`src/rtl/mem_arbiter_pkg.sv`:
```
// Shared encodings for the single-port RAM arbiter: FSM states, grant codes
// and the default word-address width.
package mem_arbiter_pkg;

    localparam int DEF_ADDR_W = 10;

    typedef enum logic [1:0] {
        ST_IDLE   = 2'd0,
        ST_ACCESS = 2'd1,
        ST_RESP   = 2'd2
    } state_t;

    typedef enum logic [1:0] {
        GNT_I = 2'd0,
        GNT_D = 2'd1,
        GNT_L = 2'd2
    } gnt_t;

    // A tie between I and D goes to the side that was not served last.
    function automatic gnt_t rr_tie_winner(input gnt_t last_grant);
        gnt_t w_pick;
        if (last_grant == GNT_I) begin
            w_pick = GNT_D;
        end else begin
            w_pick = GNT_I;
        end
        return w_pick;
    endfunction

endpackage

```
`src/rtl/mem_arb_rr.sv`:
```
// Two-way round-robin pick between instruction fetch and data requests,
// with a per-side mask for the requester currently being acknowledged.
module mem_arb_rr
    import mem_arbiter_pkg::*;
(
    input  logic       i_req_i,
    input  logic       i_req_d,
    input  logic [1:0] i_mask,
    input  gnt_t       i_last_grant,
    output logic       o_valid,
    output gnt_t       o_grant
);

    logic w_req_i;
    logic w_req_d;

    // i_mask[0] hides I, i_mask[1] hides D.
    assign w_req_i = i_req_i & ~i_mask[0];
    assign w_req_d = i_req_d & ~i_mask[1];

    // Grant selection from the unmasked requests.
    always_comb begin
        o_valid = 1'b0;
        o_grant = GNT_I;
        case ({w_req_i, w_req_d})
            2'b11: begin
                o_valid = 1'b1;
                o_grant = rr_tie_winner(i_last_grant);
            end
            2'b10: begin
                o_valid = 1'b1;
                o_grant = GNT_I;
            end
            2'b01: begin
                o_valid = 1'b1;
                o_grant = GNT_D;
            end
            default: begin
                o_valid = 1'b0;
                o_grant = GNT_I;
            end
        endcase
    end

endmodule

```
`src/rtl/mem_arbiter.sv`:
```
// Arbiter sharing one single-port synchronous RAM between I-fetch, data and
// (when MEM_ARBITER_LOADER_EN is defined) a full-word loader write port.
module mem_arbiter
    import mem_arbiter_pkg::*;
#(
    parameter int ADDR_W = DEF_ADDR_W
) (
    input  logic              clk,
    input  logic              reset,
    input  logic              i_req,
    input  logic [31:0]       i_addr,
    output logic              i_ack,
    output logic [31:0]       i_rdata,
    input  logic              d_req,
    input  logic              d_we,
    input  logic [3:0]        d_wstrb,
    input  logic [31:0]       d_addr,
    input  logic [31:0]       d_wdata,
    output logic              d_ack,
    output logic [31:0]       d_rdata,
`ifdef MEM_ARBITER_LOADER_EN
    input  logic              l_req,
    input  logic [31:0]       l_addr,
    input  logic [31:0]       l_wdata,
    output logic              l_ack,
`endif
    output logic              mem_en,
    output logic [3:0]        mem_we,
    output logic [ADDR_W-1:0] mem_addr,
    output logic [31:0]       mem_wdata,
    input  logic [31:0]       mem_rdata
);

    state_t      r_state;
    gnt_t        r_grant;
    gnt_t        r_last_grant;
    logic        r_mem_en;
    logic        r_i_ack;
    logic        r_d_ack;
    logic        r_l_ack;
    logic [31:0] r_i_rdata;
    logic [31:0] r_d_rdata;

    logic        w_l_req;
    logic [31:0] w_l_addr;
    logic [31:0] w_l_wdata;
    logic        w_in_resp;
    logic [1:0]  w_mask;
    logic        w_l_cand;
    logic        w_rr_valid;
    gnt_t        w_rr_grant;
    logic        w_win_valid;
    gnt_t        w_win_grant;
    logic [31:0] w_sel_addr;
    logic [3:0]  w_we;
    logic        w_unused_bits;

`ifdef MEM_ARBITER_LOADER_EN
    assign w_l_req   = l_req;
    assign w_l_addr  = l_addr;
    assign w_l_wdata = l_wdata;
    assign l_ack     = r_l_ack;
`else
    logic w_unused_l;
    assign w_l_req    = 1'b0;
    assign w_l_addr   = 32'h0000_0000;
    assign w_l_wdata  = 32'h0000_0000;
    assign w_unused_l = r_l_ack;
`endif

    // The side being acknowledged still holds its req; hide it from the chaining decision.
    assign w_in_resp = (r_state == ST_RESP);
    assign w_mask    = {w_in_resp && (r_grant == GNT_D), w_in_resp && (r_grant == GNT_I)};
    assign w_l_cand  = w_l_req && !(w_in_resp && (r_grant == GNT_L));

    mem_arb_rr u_rr (
        .i_req_i      (i_req),
        .i_req_d      (d_req),
        .i_mask       (w_mask),
        .i_last_grant (r_last_grant),
        .o_valid      (w_rr_valid),
        .o_grant      (w_rr_grant)
    );

    assign w_win_valid = w_l_cand | w_rr_valid;
    assign w_win_grant = w_l_cand ? GNT_L : w_rr_grant;

    // Arbiter FSM: grant latch, round-robin history, RAM enable, acks and read-data hold.
    always_ff @(posedge clk or negedge reset) begin
        if (!reset) begin
            r_state      <= ST_IDLE;
            r_grant      <= GNT_I;
            r_last_grant <= GNT_D;
            r_mem_en     <= 1'b0;
            r_i_ack      <= 1'b0;
            r_d_ack      <= 1'b0;
            r_l_ack      <= 1'b0;
            r_i_rdata    <= 32'h0000_0000;
            r_d_rdata    <= 32'h0000_0000;
        end else begin
            case (r_state)
                ST_IDLE, ST_RESP: begin
                    r_i_ack <= 1'b0;
                    r_d_ack <= 1'b0;
                    r_l_ack <= 1'b0;
                    if (w_in_resp && (r_grant == GNT_I)) begin
                        r_i_rdata <= mem_rdata;
                    end else if (w_in_resp && (r_grant == GNT_D)) begin
                        r_d_rdata <= mem_rdata;
                    end else begin
                        r_i_rdata <= r_i_rdata;
                    end
                    if (w_win_valid) begin
                        r_state  <= ST_ACCESS;
                        r_grant  <= w_win_grant;
                        r_mem_en <= 1'b1;
                        if (w_win_grant != GNT_L) begin
                            r_last_grant <= w_win_grant;
                        end else begin
                            r_last_grant <= r_last_grant;
                        end
                    end else begin
                        r_state  <= ST_IDLE;
                        r_mem_en <= 1'b0;
                    end
                end
                ST_ACCESS: begin
                    r_state  <= ST_RESP;
                    r_mem_en <= 1'b0;
                    r_i_ack  <= (r_grant == GNT_I);
                    r_d_ack  <= (r_grant == GNT_D);
                    r_l_ack  <= (r_grant == GNT_L);
                end
                default: begin
                    r_state  <= ST_IDLE;
                    r_mem_en <= 1'b0;
                    r_i_ack  <= 1'b0;
                    r_d_ack  <= 1'b0;
                    r_l_ack  <= 1'b0;
                end
            endcase
        end
    end

    // RAM port steering from the latched grant; requesters hold addr/wdata until ack.
    always_comb begin
        w_sel_addr = i_addr;
        mem_wdata  = 32'h0000_0000;
        w_we       = 4'h0;
        case (r_grant)
            GNT_I: begin
                w_sel_addr = i_addr;
            end
            GNT_D: begin
                w_sel_addr = d_addr;
                mem_wdata  = d_wdata;
                w_we       = d_we ? d_wstrb : 4'h0;
            end
            GNT_L: begin
                w_sel_addr = w_l_addr;
                mem_wdata  = w_l_wdata;
                w_we       = 4'hF;
            end
            default: begin
                w_sel_addr = i_addr;
                w_we       = 4'h0;
            end
        endcase
    end

    assign mem_en   = r_mem_en;
    assign mem_we   = r_mem_en ? w_we : 4'h0;
    assign mem_addr = w_sel_addr[ADDR_W+1:2];

    // Byte offset and bits above the RAM size wrap silently.
    assign w_unused_bits = ^{w_sel_addr[31:ADDR_W+2], w_sel_addr[1:0]};

    assign i_ack   = r_i_ack;
    assign d_ack   = r_d_ack;
    assign i_rdata = r_i_ack ? mem_rdata : r_i_rdata;
    assign d_rdata = r_d_ack ? mem_rdata : r_d_rdata;

endmodule
```
`config.mk`:
```
export PLATFORM = asap7
export DESIGN_NAME = mem_arbiter
export DESIGN_NICKNAME = d
export VERILOG_FILES = /design/src/rtl/mem_arbiter_pkg.sv /design/src/rtl/mem_arb_rr.sv /design/src/rtl/mem_arbiter.sv
export SDC_FILE = /design/constraint.sdc
export NUM_CORES = 1
export LEC_CHECK = 0
export BUFFER_PORTS_ARGS = -buffer_cell BUFx2_ASAP7_75t_R
export CAP_MARGIN = 20
export CORE_ASPECT_RATIO = 1.25
export CORE_MARGIN = 1
export CORE_UTILIZATION = 48
export CORNER = WC
export DETAILED_ROUTE_END_ITERATION = 16
export HOLD_SLACK_MARGIN = 3.0
export PLACE_DENSITY = 0.93
export SYNTH_ARGS = -nofsm -noshare
export SYNTH_HDL_FRONTEND = slang
export SYNTH_SLANG_ARGS = --single-unit
export TNS_END_PERCENT = 5
```
`constraint.sdc`:
```
# times in ps, capacitances in fF
create_clock -name clk -period 388 [get_ports clk]
set_clock_uncertainty 5 [all_clocks]
set_input_delay 77.6 -clock clk [delete_from_list [all_inputs] [get_ports clk]]
set_output_delay 77.6 -clock clk [all_outputs]
set_load 1 [all_outputs]
```
* Yosys cells after proc, flatten, opt, wreduce, memory -nomap -nowiden
Index checks and enable logic that the tools add are counted.
Storage, ports and cells: logic and storage cells 47, output and inout bits 113, register bits after elaboration 73, input port bits 137
Operators by class: equality and inequality tests 8, multiplexer cells 16, bitwise gates (word level) 4, reduce and logical (&&, ||, !) cells 11
Operators with widths (number):
- $mux 32 | 3
- $pmux 12 s2 | 1
- $eq 2x2->1 const B | 4
- $mux 4 | 2
- $pmux 4 s2 | 1
- $mux 1 | 7
- $eq 2x1->1 const B | 3
- $logic_not 2->1 | 3
- $reduce_and 3->1 | 2
- $pmux 2 s2 | 1
- $reduce_and 2->1 | 2
- $reduce_or 3->1 | 1
- $and 1x1->1 | 2
- $logic_and 1x1->1 | 2
- $ne 2x2->1 const B | 1
- $not 1->1 | 2
- $pmux 1 s2 | 1
- $reduce_or 2->1 | 1

* Logic depth before layout (Yosys ltp)
Gate-level depths: netlist (run 1).
depth in word-level cells 9, depth in mapped cells 5, mapped depth without buffers 3

* Cells and area by module
Synthesis (run 1) repeated with hierarchy kept, for this count alone.
Unflattened totals: cells, all modules 549, area total of the unflattened synthesis 68.482 µm²
Modules (own cells, without submodules):
- mem_arbiter | cells each 541, area an instance 67.782 µm², instances 1
- mem_arb_rr | cells each 8, area an instance 0.700 µm², instances 1

* Least setup slack after synthesis (run 1)
No wires, ideal clock.
kind register -> output, start reg r_grant[0], end out mem_addr[0], path buffers 2, arrival time 272.5 ps, stages on the path, launching flop included 5, setup slack 32.9 ps, cell sequence DFFASRHQNx1 -> BUFx3 -> BUFx2 -> AND2x2 -> AO21x1
Between the ends: longest elaborated chain between the ends 2, elaborated cells between the ends (all ways) 3, classes of those cells eq/ne (2); mux (1)
RTL lines:
- start: declaration | RTL line mem_arbiter.sv:35 | gnt_t r_grant;
- start signal: assignment | RTL line mem_arbiter.sv:115 | r_grant <= w_win_grant;
- $eq 2x2->1 / $eq 2x1->1 (equally long branches)
- $pmux 12 s2 (*) | RTL line mem_arbiter.sv:150 | case (r_grant)
- end: declaration | RTL line mem_arbiter.sv:29 | output logic [ADDR_W-1:0] mem_addr,
Every way passes the cells marked *; elsewhere a longest branch is shown, timed or not.

* Final worst setup path (run 1)
start reg r_i_ack (netlist: i_ack), end out i_rdata[8]
Between the ends: longest elaborated chain between the ends 1
RTL lines:
- start: declaration | RTL line mem_arbiter.sv:38 | logic r_i_ack;
- start signal: assignment | RTL line mem_arbiter.sv:130 | r_i_ack <= (r_grant == GNT_I);
- $mux 32 | RTL line mem_arbiter.sv:180 | assign i_rdata = r_i_ack ? mem_rdata : r_i_rdata;
- end: declaration | RTL line mem_arbiter.sv:13 | output logic [31:0] i_rdata,
Every way passes these cells.

==> flow_summary.yaml, run 1 <==
critical_path:
  worst_r2r_path_depth: 4
  critPathBufInv: 3
  cp_max_fo: 5
  crit_family: "buffers and inverters"
  required_ps: 305
  cp_common_cell: "BUFx3"
  r2r_start: "r_state[0]"
  reg2reg_slack_ps: -9
  cpMaxStageDelayCell: "DFFASRHQNx1"
  r2r-end: "r_d_rdata[0]"
  cp.arrival_ps: 369
  crit_path_end_kind: "primary output"
  max_stage_delay_ps: 105
  cp-start-kind: "register"
  cp_cell_sequence: "BUFx3 > BUFx6f > AND2x2 > AO21x1 > BUFx3"
  path_class: "reg2out"
synthesis:
  synth_cells: 519
  ys_seq_area_share_pct: 41.7
  synth_area_leader_cell: "DFFASRHQNx1"
  ys_warn_count: 1
  synth_top_area_share_pct: 41.7
  synthDistinctLibCells: 20
  yosys-top-cells-area: "DFFASRHQNx1 (42%), AO21x1 (15%), AND2x2 (15%), AND4x1 (5.1%), INVx1 (4.7%)"
  synth.avg_cell_area_sq_um: 0.123
  synthesis.area_sq_um: 63.7
  synth_seq_cells: 70
clock_network:
  htreeDepth: 3
  clk-insertion-delay-late_ps: 90
  root_buffer: "BUFx4"
  tritoncts: "built"
  numCtsBuffers: 9
  clock_path_buffers: 2
  clk_pin_slew_ps: 32
  clock_sinks: 70
worst_hold_path:
  hold_path.class: "in2reg"
  min-delay-start: "mem_rdata[30]"
  hold_end: "r_d_rdata[30]"
  hold_depth: 2
place:
  gp_congestion: 0.625
  portBuffers: 205
  dpl.cell_count: 869
  hpwl_microns: 1260
layout:
  antennaDiodeCount: 0
  final_cell_mix: "BUFx2 (150), AO21x1 (112), AND2x2 (93)"
  final_common_cell: "BUFx2"
  final_layout_size_suffix_gt1_share_pct: 51.9
  layout.nets: 941
  fin_cells: 903
  synthToLayoutAreaGrowth_pct: 41.9
  final.fill_count: 609
  final_core_util_pct: 69.4
timing:
  worst_pin_slew_ps: 182
  fin_ws_ps: -63.5
  clock.fmax_ghz: 2.21
  slew_viol_final: 0
  relSlewSlack_pct: 43.2
  finalCritPeriodShare_pct: 116
  setup_viol: 137
  period_needed_ps: 452
  hold_violations: 0
  rsz0062_at_grt: "true"
floorplan:
  fp.dieH_microns: 14.9
  io_pins: 250
  die_w_microns: 12.3
  initial_core_util_pct: 48.9
  dieArea_sq_um: 183
  fp-row-count: 47
  core-area_sq_um: 130
run_status:
  violations: "setup timing"
  status: "finished, violations left"
route:
  finalWirelength_microns: 1750
  firstDrtPassIters: 4
  drc: 0
  viasPerCell: 6.56
  post_drt_wl_per_cell_microns: 1.93
  vias: 5920
  ant_nets: 0
  drtIter0Drc: 144
global_routing:
  grt_pass1_vias: 5606
  overflow: 0
  grt_max_degree: 57
  grt_pass1_wl_microns: 2730
  grt_use_total_pct: 11.6
pwr:
  leakage_nw: 1080
  ir_drop_mv: 6.48
  power_mw: 1.31
  p_per_area_nw_per_um2: 14500
job:
  cap_violations: 0
## worst max path at each step
stage | start | to | cells after the start
detailed placement | r_state[0] | r_d_rdata[0] | 4
global placement | r_state[0] | r_d_rdata[30] | 4
floorplan | r_grant[0] | mem_addr[0] | 4
finish | i_ack | i_rdata[8] | 5
global route | i_ack | i_rdata[8] | 5
CTS | i_ack | i_rdata[8] | 5
## state kept, by name (all words and copies together), names as in the netlist
name and cells:
r_d_rdata 32, r_state 2, r_i_rdata 32, i_ack 1, r_grant 1, d_ack 1
r_last_grant 1
## cell usage after synthesis
library cell / count
AO32x1: 1
AO21x1: 112
AND3x1: 33
OR3x2: 1
NAND2x1: 5
BUFx3: 7
DFFASRHQNx1: 70
NOR2x2: 1
AO21x2: 29
TIEHIx1: 1
INVx6: 1
AND4x1: 32
BUFx2: 33
AND2x2: 111
OA21x2: 5
AOI21x1: 1
BUFx6f: 5
INVx1: 69
INVx2: 1
OA211x2: 1
## final cells by class
type	count	area (sq um)	area share, %
clock buffers	15	1.88	2.08
clock inverters	1	0.0729	0.0807
inverters	71	3.28	3.63
multi-input cells	332	31.2	34.6
flip-flops and latches	70	26.5	29.4
well taps	94	2.74	3.03
tie cells	70	3.06	3.39
repair buffers	250	21.6	23.9
## what timing repair did
item                                    in CTS  in global routing
endpoints found under the setup margin     112                152
pin swaps                                    0                  1
endpoints found under the hold margin        2                  0
gates cloned                                 7                  0
setup buffers                               10                  0
hold buffers                                 1                  0
resized for setup                          116                 16
## through the flow
stage | instance area [sq um] | hold WS (ps) | TNS (ps) | setup WS (ps)
2_1_floorplan | 66.7 | 29.8 | 0 | 32.9
3_3_place_gp | 83.5 | 80.9 | 0 | 13.6
3_5_place_dp | 83.5 | 82.2 | 0 | 7.87
4_1_cts | 89.8 | 19.5 | -5781 | -59.3
5_1_grt | 90.4 | 14.1 | -8017 | -79.4
6_report | 90.4 | 20.1 | -6057 | -63.5
## kinds of logic after synthesis
family / Yosys count / share of synthesized area [%]
buffers and inverters: 116 / 10.9
AND/OR/NAND/NOR: 183 / 26.0
AO/OA/AOI/OAI: 149 / 21.4
flip-flops: 70 / 41.7
other: 1 / 0.0687
## per-layer routing
| layer | up-vias | share of wire (%) | wire, microns | global-route usage (%) |
|---|---|---|---|---|
| M1 | 2193 | - | - | - |
| M5 | 0 | 4.5 | 78 | 4.16 |
| M2 | 3093 | 29 | 514 | 22.3 |
| M3 | 547 | 50 | 870 | 24.4 |
| M7 | - | 0 | 0 | 0 |
| M6 | 0 | 0 | 0 | 0 |
| M4 | 87 | 16 | 283 | 5.90 |
## report_power, final
group	total [mW]	switching (mW)	internal (mW)
Clock	0.129	0.0576	0.0709
Sequential	0.300	0.0284	0.272
Combinational	0.886	0.372	0.514
Total	1.31	0.458	0.856
Power figures use the tool's default switching activity.
==> run 2: changes to the inputs <==
--- a/config.mk
+++ b/config.mk
@@ -14,6 +14,7 @@
 export DETAILED_ROUTE_END_ITERATION = 16
 export HOLD_SLACK_MARGIN = 3.0
 export PLACE_DENSITY = 0.93
+export RECOVER_POWER = 100
 export SYNTH_ARGS = -nofsm -noshare
 export SYNTH_HDL_FRONTEND = slang
 export SYNTH_SLANG_ARGS = --single-unit
==> run 2 against run 1 <==
  * The run still ends with setup timing unresolved
  * Die area did not move
  * Clock power barely moved
  * Non-clock buffer count stayed put
  * First-iteration DRC count up 4.9%
  * Count of clock-buffer cells in the layout unchanged
  * Via count increased by 0.42%
  * Core utilization down 0.10 points
  * Critical path type unchanged
  * Largest cell class unchanged
==> flow_summary.yaml, run 2 (same netlist as run 1, synthesis figures left out) <==
clock_network:
  tritoncts: "built"
  clock_sinks: 70
  clk-insertion-delay-late_ps: 90
  numCtsBuffers: 9
  root_buffer: "BUFx4"
  htreeDepth: 3
  clock_path_buffers: 2
  clk_pin_slew_ps: 32
pwr:
  p_clk_share_pct: 9.8
  seqPwrFrac_pct: 22.8
  leakage_nw: 1070
  ir_drop_mv: 6.47
  switching_share_pct: 34.9
  comb_power_share_pct: 67.4
  p_int_mw: 0.855
  switchingPower_mw: 0.458
  power_mw: 1.31
  p_per_area_nw_per_um2: 14600
global_routing:
  grt_max_degree: 57
  grt_pass1_wl_microns: 2730
  grt_pass1_vias: 5606
  overflow: 0
  grt_use_total_pct: 11.6
floorplan:
  die_w_microns: 12.3
  io_pins: 250
  fp.dieH_microns: 14.9
  fp-row-count: 47
  core-area_sq_um: 130
  initial_core_util_pct: 48.9
  dieArea_sq_um: 183
worst_hold_path:
  hold_path.class: "in2reg"
layout:
  fin_cells: 903
  layout.nets: 941
  final_cell_mix: "BUFx2 (155), AO21x1 (112), AND2x2 (93)"
  antennaDiodeCount: 0
  final.fill_count: 610
  final_layout_size_suffix_gt1_share_pct: 51.9
  multi_input_area_sq_um: 31.2
  top_regs: "r_d_rdata (32), r_i_rdata (32), r_state (2)"
  seqCellArea_sq_um: 26.5
  synthToLayoutAreaGrowth_pct: 41.7
  final_core_util_pct: 69.3
  final_common_cell: "BUFx2"
route:
  drtIter0Drc: 151
  firstDrtPassIters: 4
  post_drt_wl_per_cell_microns: 1.94
  drc: 0
  vias: 5945
  ant_nets: 0
  finalWirelength_microns: 1750
  viasPerCell: 6.58
timing:
  fin_ws_ps: -63.5
  period_needed_ps: 452
  rsz0062_at_grt: "true"
  finalCritPeriodShare_pct: 116
  worst_pin_slew_ps: 260
  slew_viol_final: 0
  relSlewSlack_pct: 18.8
  clock.fmax_ghz: 2.21
  hold_violations: 0
  setup_viol: 152
  hold_slack_ps: 20.2
critical_path:
  required_ps: 305
  cp-start-kind: "register"
  cp_max_fo: 5
  crit_path_end_kind: "primary output"
  path_class: "reg2out"
  reg2reg_slack_ps: -34
  cp.arrival_ps: 369
place:
  gp_congestion: 0.625
  dpl.cell_count: 869
  pre_cts_ws_ps: 7.87
  portBuffers: 205
  hpwl_microns: 1260
run_status:
  violations: "setup timing"
  status: "finished, violations left"
job:
  cap_violations: 0
## run 2: cell types whose count changed in the layout (fill, tap and decap cells not counted)
cell	previous run	this run
BUFx2	150	155
BUFx6f	20	19
BUFx5	1	0
BUFx3	76	72
BUFx4f	1	2
## run 2: worst paths after layout
path	start	to	cells after the start
min in group asynchronous	reset	r_d_rdata[7]	2
max in group asynchronous	reset	r_d_rdata[22]	3
min reg2reg	r_i_rdata[23]	r_i_rdata[23]	1
max reg2reg	r_state[0]	r_i_rdata[13]	4
min	mem_rdata[30]	r_d_rdata[30]	2
max	i_ack	i_rdata[8]	5
## run 2: timing repair
item                                   CTS  global route
setup endpoints to repair              112           152
gates cloned                             7             0
resized for setup                      116            16
hold buffers                             1             0
endpoints found under the hold margin    2             0
pin swaps                                0             1
setup buffers                           10             0
## run 2: final cells by class
cell class	instances	area share (%)
tap	94	3.04
sequential	70	29.4
clock buffer	15	2.08
tie	70	3.39
clock inverter	1	0.0808
multi-input combinational	332	34.6
inverter	71	3.63
timing repair buffer	250	23.8
## run 2: metal layers
metal | GRT usage (%) | up-vias | wire [microns]
M5 | 4.16 | 0 | 78
M2 | 22.3 | 3117 | 521
M3 | 24.4 | 545 | 873
M7 | 0 | - | 0
M4 | 5.90 | 90 | 280
M6 | 0 | 0 | 0
M1 | - | 2193 | -
## run 2: critical path: stages (launching register included)
cell and delay (ps):
DFFASRHQNx1 105, BUFx3 47, BUFx6f 32, AND2x2 29, AO21x1 35, BUFx3 29
## run 2: stage by stage
stage / TNS, ps / area [sq um]
detailed placement: 0 / 83.5
finish: -6958 / 90.3
global placement: 0 / 83.5
CTS: -5781 / 89.8
global route: -9071 / 90.3
floorplan: 0 / 66.7
## run 2: power groups by stage
stage          registers (mW)  clock network [mW]  logic, mW
3_3_place_gp            0.304                   0      0.757
2_1_floorplan           0.299                   0      0.554
4_1_cts                 0.300               0.128      0.871
5_1_grt                 0.304               0.135      0.922
6_report                0.300               0.128      0.885
3_5_place_dp            0.306                   0      0.763
==> run 3: changes to the inputs <==
--- a/config.mk
+++ b/config.mk
@@ -5,15 +5,15 @@
 export SDC_FILE = /design/constraint.sdc
 export NUM_CORES = 1
 export LEC_CHECK = 0
-export BUFFER_PORTS_ARGS = -buffer_cell BUFx2_ASAP7_75t_R
 export CAP_MARGIN = 20
 export CORE_ASPECT_RATIO = 1.25
 export CORE_MARGIN = 1
-export CORE_UTILIZATION = 48
+export CORE_UTILIZATION = 64
 export CORNER = WC
 export DETAILED_ROUTE_END_ITERATION = 16
+export DONT_BUFFER_PORTS = 1
 export HOLD_SLACK_MARGIN = 3.0
-export PLACE_DENSITY = 0.93
+export PLACE_DENSITY = 0.87
 export RECOVER_POWER = 100
 export SYNTH_ARGS = -nofsm -noshare
 export SYNTH_HDL_FRONTEND = slang
==> run 3 against run 2 <==
  * The run ends with slew limit, setup timing unresolved
  * Via count shrank 11%
  * Combinational power fell by 24%
  * Final cell count fell by 20%
  * Cell area is 17% lower
  * Non-clock buffer count decreased by 171
  * Routed wire length is 7.1% lower
  * Worst setup slack gained 35 ps
  * Maximum frequency increased by 8.5%
  * Sequential share of layout area is 5.9 points higher
  * Largest power group unchanged
==> flow_summary.yaml, run 3 (same netlist as run 1, synthesis figures left out) <==
floorplan:
  core-area_sq_um: 98.0
  dieArea_sq_um: 144
  initial_core_util_pct: 65.0
  fp-row-count: 41
  fp.dieH_microns: 13.2
  io_pins: 250
  die_w_microns: 10.9
route:
  drc: 0
  dr_wl_m4_microns: 287
  wl_m2_microns: 451
  post_drt_wl_per_cell_microns: 2.27
  drtIter0Drc: 174
  vias: 5273
  wl_m3_microns: 790
  firstDrtPassIters: 4
  viasPerCell: 7.34
  ant_nets: 0
  finalWirelength_microns: 1630
clock_network:
  tritoncts: "built"
  numCtsBuffers: 9
  root_buffer: "BUFx4"
  clock_sinks: 70
  htreeDepth: 3
  clk_pin_slew_ps: 31
  clk-insertion-delay-late_ps: 89
  clock_path_buffers: 2
timing:
  setup_viol: 136
  rsz0062_at_grt: "true"
  worst_pin_slew_ps: 493
  period_needed_ps: 416
  fin_ws_ps: -28.2
  finalCritPeriodShare_pct: 107
  hold_violations: 0
  clock.fmax_ghz: 2.40
  slew_viol_final: 71
  relSlewSlack_pct: -54.0
run_status:
  status: "finished, violations left"
  violations: "slew limit, setup timing"
layout:
  top_regs: "r_d_rdata (32), r_i_rdata (32), r_state (2)"
  final_core_util_pct: 76.6
  antennaDiodeCount: 0
  final_common_cell: "AO21x1"
  final.fill_count: 506
  layout.nets: 771
  final_cell_mix: "AO21x1 (112), AND2x2 (105), DFFASRHQNx1 (70), TIEHIx1 (70), INVx1 (67)"
  synthToLayoutAreaGrowth_pct: 17.9
  final_layout_size_suffix_gt1_share_pct: 38.5
worst_hold_path:
  hold_depth: 2
  min-delay-start: "mem_rdata[2]"
  hold_path.class: "in2reg"
  hold_end: "r_d_rdata[2]"
place:
  gp_congestion: 0.565
  hpwl_microns: 1070
  portBuffers: 0
critical_path:
  worst_r2r_path_depth: 5
  r2r-end: "r_i_rdata[3]"
  cp-start-kind: "register"
  cp.arrival_ps: 334
  r2r_start: "r_grant[0]"
  cp_max_fo: 10
  path_class: "reg2out"
  reg2reg_slack_ps: -9
  required_ps: 305
  crit_path_end_kind: "primary output"
job:
  cap_violations: 0
pwr:
  power_mw: 1.08
  p_per_area_nw_per_um2: 14400
  leakage_nw: 793
  ir_drop_mv: 5.20
global_routing:
  overflow: 0
  grt_pass1_vias: 4900
  grt_pass1_wl_microns: 2510
  grt_use_total_pct: 13.4
  grt_max_degree: 71
[run 3: cell type report]
cell class	instances	area, sq um	area share, %
clock buffer	12	1.44	1.92
clock inverter	1	0.0729	0.0971
inverter	71	3.25	4.33
multi-input combinational	332	30.6	40.8
sequential	70	26.5	35.3
tap	82	2.39	3.19
tie	70	3.06	4.08
timing repair buffer	79	7.65	10.2
timing repair inverter	1	0.0437	0.0583
[run 3: worst max-delay path, stage by stage, from the launching register on]
cell and delay [ps]:
DFFASRHQNx1 95, BUFx6f 41, BUFx6f 35, AND2x2 32, AO21x1 39
[run 3: per-stage QoR]
stage	worst slack [ps]	TNS (ps)	area (sq um)	instances	hold slack [ps]
6_report	-28.2	-2601	75.1	718	5.92
5_1_grt	-36.6	-3974	75.1	718	2.97
2_1_floorplan	32.9	0	66.7	588	29.8
4_1_cts	-27.2	-2466	73.8	706	3.19
3_3_place_gp	13.2	0	67.6	649	41.4
3_5_place_dp	10.4	0	67.6	649	41.8
[run 3: worst max path at each step]
stage | endpoint | startpoint | cells past startpoint | slack [ps]
floorplan | mem_addr[0] | r_grant[0] | 4 | 33
global placement | r_i_rdata[27] | r_state[0] | 3 | 13
detailed placement | r_i_rdata[19] | r_state[0] | 3 | 10
CTS | d_rdata[29] | d_ack | 4 | -27
global route | d_rdata[13] | d_ack | 4 | -37
finish | d_rdata[29] | d_ack | 4 | -28
[run 3: repair_timing]
| action | 4_1_cts | 5_1_grt |
|---|---|---|
| endpoints found under the hold margin | 100 | 12 |
| setup buffers | 8 | 1 |
| pin swaps | 8 | 8 |
| gates cloned | 4 | 0 |
| hold buffers | 32 | 11 |
| setup endpoints to repair | 110 | 142 |
[run 3: metal layers]
| layer | GRT usage, % | part of all wire (%) | vias up |
|---|---|---|---|
| M4 | 7.32 | 18 | 140 |
| M6 | 0 | 0 | 0 |
| M1 | - | - | 1850 |
| M3 | 27.8 | 49 | 627 |
| M5 | 4.80 | 6.1 | 0 |
| M2 | 26.1 | 28 | 2656 |
| M7 | 0 | 0 | - |
[run 3: power by group]
part	leakage [nW]	switching, mW	total [mW]	internal (mW)
Clock	25.8	0.0544	0.108	0.0537
Sequential	158	0.0283	0.300	0.272
Combinational	608	0.322	0.669	0.346
Total	793	0.405	1.08	0.672
